<file path="config.mk">
export PLATFORM = ihp-sg13g2
export DESIGN_NAME = agc_mem_sequencer
export DESIGN_NICKNAME = d
export VERILOG_FILES = /design/src/rtl/agc_mem_sequencer.sv
export SDC_FILE = /design/constraint.sdc
export NUM_CORES = 1
export LEC_CHECK = 0
export BUFFER_PORTS_ARGS = -buffer_cell sg13g2_buf_4
export CAP_MARGIN = 10
export CORE_MARGIN = 20
export CORE_UTILIZATION = 52
export CTS_CLUSTER_SIZE = 4
export DETAILED_ROUTE_END_ITERATION = 12
export PLACE_DENSITY = 0.81
export SLEW_MARGIN = 20
export SYNTH_ARGS = -nofsm -noshare
export SYNTH_HDL_FRONTEND = slang
export SYNTH_SLANG_ARGS = --single-unit
export TNS_END_PERCENT = 20
</file>
<file path="constraint.sdc">
create_clock -name tp -period 1 [get_ports tp]
set_input_delay 0.3 -clock tp [delete_from_list [all_inputs] [get_ports tp]]
set_output_delay 0.3 -clock tp [all_outputs]
set_load 0.005 [all_outputs]
</file>
<file path="src/rtl/agc_mem_sequencer.sv">
// AGC memory-cycle sequencer: read, capture into G, restore/write, respond.
// Optional AGC_EDIT_EN enables editing transforms on writes to 12'h010-12'h013.
module agc_mem_sequencer #(
  parameter int unsigned AW = 12,
  parameter int unsigned DW = 15,
  parameter logic [AW-1:0] ERASABLE_TOP = 12'h3FF
) (
  input  logic          tp,
  input  logic          rst_n,
  input  logic          req_valid,
  output logic          req_ready,
  input  logic          req_we,
  input  logic [AW-1:0] req_addr,
  input  logic [DW-1:0] req_wdata,
  output logic          rsp_valid,
  output logic [DW-1:0] rsp_rdata,
  output logic          rsp_fault,
  output logic          mem_en,
  output logic [AW-1:0] mem_addr,
  output logic [DW-1:0] mem_wdata,
  input  logic [DW-1:0] mem_rdata
);

  localparam logic [2:0] S_IDLE    = 3'd0;
  localparam logic [2:0] S_READ    = 3'd1;
  localparam logic [2:0] S_CAPTURE = 3'd2;
  localparam logic [2:0] S_WRITE   = 3'd3;
  localparam logic [2:0] S_DONE    = 3'd4;

  logic [2:0]    r_state;
  logic          r_we;
  logic [AW-1:0] r_addr;
  logic [DW-1:0] r_wdata;
  logic          r_fixed;
  logic          r_fault;
  logic [DW-1:0] r_g;
  logic [DW-1:0] r_rdata;
  logic [AW-1:0] r_mem_addr;
  logic [DW-1:0] r_mem_wdata;

  logic          w_accept;
  logic [DW-1:0] w_edit;

  // DONE overlaps with IDLE so back-to-back requests run every 4 cycles
  assign req_ready = (r_state == S_IDLE) || (r_state == S_DONE);
  assign w_accept  = req_valid && req_ready;

`ifdef AGC_EDIT_EN
  always_comb begin
    w_edit = r_wdata;
    unique case (r_addr)
      12'h010: w_edit = {r_wdata[0], r_wdata[DW-1:1]};
      12'h011: w_edit = {r_wdata[DW-1], r_wdata[DW-1:1]};
      12'h012: w_edit = {r_wdata[DW-2:0], r_wdata[DW-1]};
      12'h013: w_edit = r_wdata >> 7;
      default: w_edit = r_wdata;
    endcase
  end
`else
  assign w_edit = r_wdata;
`endif

  always_ff @(posedge tp or negedge rst_n) begin
    if (!rst_n) begin
      r_state     <= S_IDLE;
      r_we        <= 1'b0;
      r_addr      <= '0;
      r_wdata     <= '0;
      r_fixed     <= 1'b0;
      r_fault     <= 1'b0;
      r_g         <= '0;
      r_rdata     <= '0;
      r_mem_addr  <= '0;
      r_mem_wdata <= '0;
    end else begin
      unique case (r_state)
        S_IDLE, S_DONE: begin
          if (w_accept) begin
            r_we       <= req_we;
            r_addr     <= req_addr;
            r_wdata    <= req_wdata;
            r_fixed    <= (req_addr > ERASABLE_TOP);
            r_fault    <= 1'b0;
            r_mem_addr <= req_addr;
            r_state    <= S_READ;
          end else begin
            r_state    <= S_IDLE;
          end
        end
        S_READ: begin
          r_state <= S_CAPTURE;
        end
        S_CAPTURE: begin
          // restore path writes back the word just read
          r_g         <= mem_rdata;
          r_mem_wdata <= r_we ? w_edit : mem_rdata;
          r_state     <= S_WRITE;
        end
        S_WRITE: begin
          r_fault <= r_fixed & r_we;
          r_rdata <= r_g;
          r_state <= S_DONE;
        end
        default: begin
          r_state <= S_IDLE;
        end
      endcase
    end
  end

  assign mem_en    = (r_state == S_WRITE) && !r_fixed;
  assign mem_addr  = r_mem_addr;
  assign mem_wdata = r_mem_wdata;
  assign rsp_valid = (r_state == S_DONE);
  assign rsp_fault = (r_state == S_DONE) && r_fault;
  assign rsp_rdata = r_rdata;

endmodule

</file>
=== Yosys cells after proc, flatten, opt, wreduce, memory -nomap -nowiden ===
Index checks and enable logic that the tools add are counted.

* Word-level logic and storage cells: 31
* Output and inout bits: 46
* Input bits: 46
* Register bits: 78

* Mux-type cells: 5
* Bitwise gates (word level): 1
* $lt $le $gt $ge: 1
* Equal/unequal tests: 5
* Reduce and logical (&&, ||, !) cells: 10

{| class="wikitable"
|+ Operator list
! operator !! number
|-
| $mux W15 || 1
|-
| $gt A12 B10 Y1 const B || 1
|-
| $pmux W3 S4 || 1
|-
| $eq A3 B2 Y1 const B || 2
|-
| $reduce_and A2 Y1 || 2
|-
| $eq A3 B1 Y1 const B || 1
|-
| $eq A3 B3 Y1 const B || 1
|-
| $logic_and A1 B1 Y1 || 3
|-
| $logic_not A3 Y1 || 1
|-
| $mux W1 || 2
|-
| $ne A2 B2 Y1 const B || 1
|-
| $pmux W1 S2 || 1
|-
| $reduce_bool A2 Y1 || 1
|-
| $reduce_or A2 Y1 || 1
|-
| $and A1 B1 Y1 || 1
|-
| $logic_not A1 Y1 || 1
|-
| $logic_or A1 B1 Y1 || 1
|}

=== Logic depth before layout (Yosys ltp) ===
Gate-level depths: netlist of the first run.

* Word-level depth: 5
* Depth in mapped cells: 5
* Depth with buffers taken out: 3

=== Worst setup path after synthesis of the first run ===
Ideal clock, no wire load.

* Path kind: flip-flop to output port
* From: register r_state[0]
* To: output mem_en
* Path buffers: 2
* Setup slack: 0.068 ns
* Stages on the path, launching flop included: 5
* Required time: 0.700 ns
* Arrival time: 0.632 ns
* Cell sequence: dfrbpq_1 > nand3b_1 > buf_2 > buf_4 > nor2_1

* Cells in the longest elaborated chain, start to end: 2

{| class="wikitable"
|+ Ends and longest elaborated chain
! what !! RTL line !! source
|-
| from (decl) || 30 || <nowiki>logic [2:0] r_state;</nowiki>
|-
| from (signal assigned) || 65 || <nowiki>r_state <= S_IDLE;</nowiki>
|-
| from (signal assigned) || 85 || <nowiki>r_state <= S_READ;</nowiki>
|-
| from (signal assigned) || 87 || <nowiki>r_state <= S_IDLE;</nowiki>
|-
| $eq A3 B2 Y1 || 111 || <nowiki>assign mem_en = (r_state == S_WRITE) && !r_fixed;</nowiki>
|-
| $logic_and A1 B1 Y1 || 111 ||
|-
| to (decl) || 18 || <nowiki>output logic mem_en,</nowiki>
|}

Every way passes these cells.

=== Worst setup path in the final report of the first run ===
* From: register r_state[1]
* To: output rsp_fault

* Cells in the longest elaborated chain, start to end: 2

{| class="wikitable"
|+ Ends and longest elaborated chain
! what !! RTL line !! source
|-
| $eq A3 B3 Y1 || 115 || <nowiki>assign rsp_fault = (r_state == S_DONE) && r_fault;</nowiki>
|-
| $logic_and A1 B1 Y1 || 115 ||
|-
| to (decl) || 17 || <nowiki>output logic rsp_fault,</nowiki>
|}

Every way passes these cells.

==> reports/results.ini, run 1 <==
[yosys]
synth_comb_area_leader=multiplexers
postSynthAreaPerCell_um2=29.7
synth-seq-cells=78
ys.flop_type=dfrbpq_1
yosys.area.top_type_share_pct=66.3
muxShareOfSynthArea_pct=28.0
ys_top_cells_by_area=dfrbpq_1, mux2_1, buf_4
yosysMostFrequentCell=mux2_1
synth_xor_area_share_pct=0.252
ys_types=18
ys_top_cells_by_count=mux2_1, dfrbpq_1, buf_4
syn_inst=194
synth-simple-area-share_pct=2.11
netlist_area_um2=5760
ys.warnings.count=1
syn_nets=240
ys_seq_area_share_pct=66.3
synth_compound_area_share_pct=0.409
synth_top_cell_by_area=dfrbpq_1

[grt]
track_usage_pct=6.95
grt_max_degree=17
grt_pass1_wl_um=15700
overflow=0
first_global_vias=2087
antenna_found_initial=0

[finish]
design_area_um2=7820
num_antenna_cells=0
fin_nets=377
register_area_um2=3820
drive_above_1_share_pct=42.6
area_delta_synth_final_pct=35.7
nFillCells=433
multi_input_comb_area_um2=1780
final_cells=331

[timing]
fin_tns_setup_ps=-2050
setup_ws_ps=-241
worst_pin_slew_ps=227
fmax_mhz=806
report.final.slew_viol_count=0
rsz0062_at_grt=true
min_period_ps=1240
hold_violations=0
finalSetupViolCount=48
max_slew_margin_pct=91.0
drv_fanout=1
skew_ps=2.50
post-route-period-util_pct=124

[detailed_routing]
initialDrtViolationCount=67
wire_per_inst_um=31.6
drt-pass1-iter-count=4
vias=1842
drc=0
drt-total-wl_um=10500
ant_nets=0
vias_per_cell=5.56

[placement]
dpl.cell_count=306
dpl_worst_slack_ps=-13.5
gp_congestion=0.554
dp_hpwl_um=8390
dpl_cell_area_um2=7340
place.port_buffers=91

[clock_network]
h-tree-depth=4
numCtsBuffers=17
cts.clk_slew.worst_paths_ps=30
cts_tree=built
cts_hold_buffers=0
cts_buffer_depth=2
cts_root_buffer=buf_4
clock_latency_ps=330
clkSinkCount=78

[pwr]
ir_drop_mv=13.0
swShare_pct=19.3
p_int_w=0.0105
power_frac_comb_pct=30.5
power.density_nw_per_um2=1660
leakagePower_nw=259
p_switching_w=0.00250
seq_power_share_pct=54.3
clockPowerShare_pct=15.3

[critical_path]
path_max_fanout=2
start_kind=register
crit_chain=buf_2, nor2_2, and2_1, and2_1, buf_4
path_class=reg -> out
required_ps=700
cp-end-kind=output pin
cp_slowest_cell=dfrbpq_2
crit_top_cell=and2_1
crit_buf_inv=2
critPathMaxStageDelay_ps=180
crit_family=simple AND/OR/NAND/NOR gates
arrival_ps=940

[die]
die_x_um=145
dieArea_um2=21100
initial_core_util_pct=53.7
core_um2=10700
well_tap_count=0
pin_count=92
std_cell_rows=27
dieHeight_um=145

[hold_path]
hold_class=in -> reg

[run_status]
failed_checks=max-fanout violations, negative setup slack
status=finished with violations

[run]
cap_violations=0

-- power by group through the flow --
stage	combinational (W)	clock, W	sequential [W]
after CTS	0.00397	0.00201	0.00706
after detailed placement	0.00387	0	0.00709
after global placement	0.00375	0	0.00704
final	0.00395	0.00198	0.00703
after global routing	0.00423	0.00213	0.00717
after floorplan	0.00223	0	0.00688
-- layout make-up --
| cell class | count | share of cell area (%) |
|---|---|---|
| Sequential cell | 78 | 48.9 |
| Multi-Input combinational cell | 105 | 22.7 |
| Timing Repair Buffer | 128 | 23.2 |
| Clock inverter | 2 | 0.139 |
| Inverter | 1 | 0.0696 |
| Clock buffer | 17 | 5.01 |
-- cell usage in the layout, fill, tap and decap left out --
| cell | Yosys | final |
|---|---|---|
| nand2b_1 | 1 | 1 |
| nor2_2 | 1 | 1 |
| buf_2 | 2 | 12 |
| and2_1 | 2 | 2 |
| inv_1 | 1 | 3 |
| a22oi_1 | 1 | 1 |
| mux2_1 | 88 | 88 |
| mux2_2 | 1 | 1 |
| dfrbpq_1 | 78 | 76 |
| buf_8 | 3 | 26 |
| dfrbpq_2 | 0 | 2 |
| buf_4 | 5 | 97 |
| nor2_1 | 3 | 3 |
| nand3b_1 | 1 | 1 |
| a21o_1 | 1 | 1 |
| or2_1 | 1 | 1 |
| nor2b_2 | 2 | 2 |
| buf_1 | 0 | 10 |
| nand2_1 | 2 | 2 |
| xnor2_1 | 1 | 1 |
-- metrics by stage --
stage,hold WS [ps],total power [W],utilization (%)
2_1_floorplan,263,0.00911,-
3_3_place_gp,295,0.0108,68.4
3_5_place_dp,293,0.0110,68.4
4_1_cts,148,0.0130,72.6
5_1_grt,127,0.0135,72.9
6_report,157,0.0130,72.9
-- logic make-up after synthesis --
family          count (synthesis)
mux                            89
compound gates                  2
simple gates                   13
buf+inv                        11
flops                          78
xor+xnor                        1
-- path summary, 6_finish.rpt --
kind	start	end	slack [ps]	depth (start not counted)
max	r_state[1]$_DFF_PN0_	rsp_fault	-240	5
min	req_wdata[8]	r_wdata[8]$_DFFE_PN0P_	160	2
max reg2reg	r_state[1]$_DFF_PN0_	r_g[0]$_DFFE_PN0P_	-60	6
min reg2reg	r_state[2]$_DFF_PN0_	r_state[1]$_DFF_PN0_	300	1
max in group asynchronous	rst_n	r_wdata[5]$_DFFE_PN0P_	500	2
min in group asynchronous	rst_n	mem_addr[8]$_DFFE_PN0P_	200	1
-- routing by layer --
layer / vias up / track usage [%] / wire length (um)
Metal1: 1035 / - / -
Metal2: 799 / 17.5 / 5660
Metal3: 8 / 11.1 / 4770
Metal4: 0 / 0 / 32
Metal5: - / 0 / 0
-- flip-flops by register name (all words and copies together), names as in the netlist --
signal,count
mem_wdata,15
r_g,15
r_wdata,15
rsp_rdata,15
mem_addr,12
r_state,3
r_fault,1
r_fixed,1
r_we,1
-- timing repair --
item / 4_1_cts / 5_1_grt
gates resized for setup: 7 / 3
setup buffers: 4 / 2
pin swaps: 3 / 3
endpoints found under the hold margin: 0 / 0
endpoints found under the setup margin: 12 / 68
Note: power is estimated with default switching activity, not from simulation.
==> run 2, diff against run 1 <==
- GPL_ROUTABILITY_DRIVEN: default -> 1
- GPL_TIMING_DRIVEN: default -> 0
==> run 2 against run 1 <==
The flow still finishes with violations (max-fanout violations, negative setup slack). Clock power about the same. Fmax decreased by 2.2%. Final area increased by 2.0%. Clock-buffer cell count unchanged. Clock skew increased by 1.1 ps. First-iteration DRC count decreased by 28%. Cell count increased by 3.9%. Non-clock buffer count increased by 13. Utilization increased by 1.5 points. Hold slack improved by 3.5 ps. Worst setup slack got worse by 28 ps. Flip-flop and latch count unchanged. Critical endpoint unchanged. Largest power group unchanged.
==> reports/results.ini, run 2 (synthesized netlist as in run 1, its figures left out) <==
[run_status]
status=finished with violations
failed_checks=max-fanout violations, negative setup slack

[pwr]
ir_drop_mv=17.7  ; +35%
power.density_nw_per_um2=1670  ; +0.63%
leakagePower_nw=251  ; -3.0%

[placement]
dpl_cell_area_um2=7240  ; -1.2%
dpl_worst_slack_ps=-520  ; -507 ps
gp_congestion=0.555  ; +0.11%
dp_hpwl_um=8520  ; +1.6%
place.port_buffers=91  ; unchanged
dpl.cell_count=307  ; +0.33%

[finish]
drive_above_1_share_pct=41.6  ; -1.0 points
fin_nets=390  ; +3.4%
num_antenna_cells=0  ; unchanged
nFillCells=438  ; +1.2%
final_cells=344  ; +3.9%
final_cell_mix=buf_4, mux2_1, dfrbpq_1, buf_8, buf_1
layout_commonest_cell=buf_4
design_area_um2=7980  ; +2.0%
area_delta_synth_final_pct=38.4

[critical_path]
required_ps=700  ; about the same
path_max_fanout=3  ; +1
path_class=reg -> out
cp-end-kind=output pin
start_kind=register
arrival_ps=970  ; +30 ps

[timing]
report.final.slew_viol_count=0  ; unchanged
post-route-period-util_pct=127  ; +2.8 points
whs_ps=160  ; +3.52 ps
rsz0062_at_grt=true
skew_ps=3.56  ; +1.07 ps
finalSetupViolCount=46  ; -4.2%
max_slew_margin_pct=90.3  ; -0.68 points
min_period_ps=1270  ; +28.5 ps
setup_ws_ps=-269  ; -28.5 ps
fmax_mhz=788  ; -2.2%
drv_fanout=1  ; unchanged
hold_violations=0  ; unchanged
worst_pin_slew_ps=244  ; +17.1 ps

[die]
pin_count=92  ; unchanged
core_um2=10700  ; unchanged
die_x_um=145  ; unchanged
initial_core_util_pct=53.7  ; unchanged
well_tap_count=0  ; unchanged
dieArea_um2=21100  ; unchanged
std_cell_rows=27  ; unchanged
dieHeight_um=145  ; unchanged

[clock_network]
h-tree-depth=4  ; unchanged
clock_latency_ps=330  ; about the same
cts.clk_slew.worst_paths_ps=30  ; about the same
numCtsBuffers=17  ; unchanged
cts_root_buffer=buf_4
cts_tree=built
clkSinkCount=78  ; unchanged
cts_buffer_depth=2  ; unchanged

[run]
cap_violations=0  ; unchanged

[detailed_routing]
ant_nets=0  ; unchanged
vias_per_cell=5.63  ; +1.1%
vias=1935  ; +5.0%
wire_per_inst_um=31.8  ; +0.42%
drt-total-wl_um=10900  ; +4.4%
initialDrtViolationCount=48  ; -28%
drt-pass1-iter-count=4  ; unchanged
drc=0  ; unchanged

[grt]
grt_max_degree=17  ; unchanged
antenna_found_initial=0  ; unchanged
grt_pass1_wl_um=16400  ; +4.3%
track_usage_pct=7.25  ; +0.30 points
overflow=0  ; unchanged
first_global_vias=2227  ; +6.7%

[hold_path]
hold_class=in -> reg

run 2: per-layer routing:
metal   routed length (um)  share of wire (%)  global-route usage [%]
Metal2                5710                 52                    17.1
Metal3                5160                 47                    12.4
Metal5                   0                  0                       0
Metal4                  52               0.48                       0
run 2: timing repair:
item,CTS,global route
setup buffers,13,7
gates cloned,0,0
gates resized for setup,35,9
hold buffers,0,0
pin swaps,1,2
endpoints found under the setup margin,63,76
run 2: layout make-up:
type	count	area, um2	share of cell area, %
Inverter	1	5.44	0.0682
Sequential cell	78	3830	48.0
Timing Repair Buffer	131	1770	22.2
Buffer	10	192	2.41
Multi-Input combinational cell	105	1780	22.4
Clock buffer	17	392	4.91
Clock inverter	2	10.9	0.136
run 2: path summary, 6_finish.rpt:
kind	start	to	slack, ps	cells past startpoint
hold / removal	req_wdata[7]	r_wdata[7]$_DFFE_PN0P_	160	2
setup reg to reg	r_state[1]$_DFF_PN0_	mem_wdata[7]$_DFFE_PN0P_	-120	8
min in group asynchronous	rst_n	rsp_rdata[9]$_DFFE_PN0P_	450	3
max in group asynchronous	rst_n	rsp_rdata[7]$_DFFE_PN0P_	60	5
hold reg to reg	r_g[1]$_DFFE_PN0P_	rsp_rdata[1]$_DFFE_PN0P_	320	1
setup / recovery	r_state[1]$_DFF_PN0_	rsp_fault	-270	5
run 2: critical path, cell delays in order (launching register included):
cell and delay (ps):
dfrbpq_2 190, buf_2 90, nor2_2 60, and2_1 110, and2_1 100, buf_4 90
run 2: through the flow:
step | util (%) | power [W] | TNS, ps
after global routing | 74.4 | 0.0139 | -5140
after global placement | 66.0 | 0.0107 | -2120
after CTS | 74.1 | 0.0134 | -4600
final | 74.4 | 0.0133 | -2880
after floorplan | - | 0.00911 | 0
after detailed placement | 67.5 | 0.0109 | -22730
run 2: power breakdown:
group / total, W / internal (W) / switching (W)
Sequential: 0.00696 / 0.00643 / 0.000528
Combinational: 0.00436 / 0.00306 / 0.00130
Clock: 0.00198 / 0.00121 / 0.000771
Total: 0.0133 / 0.0107 / 0.00260
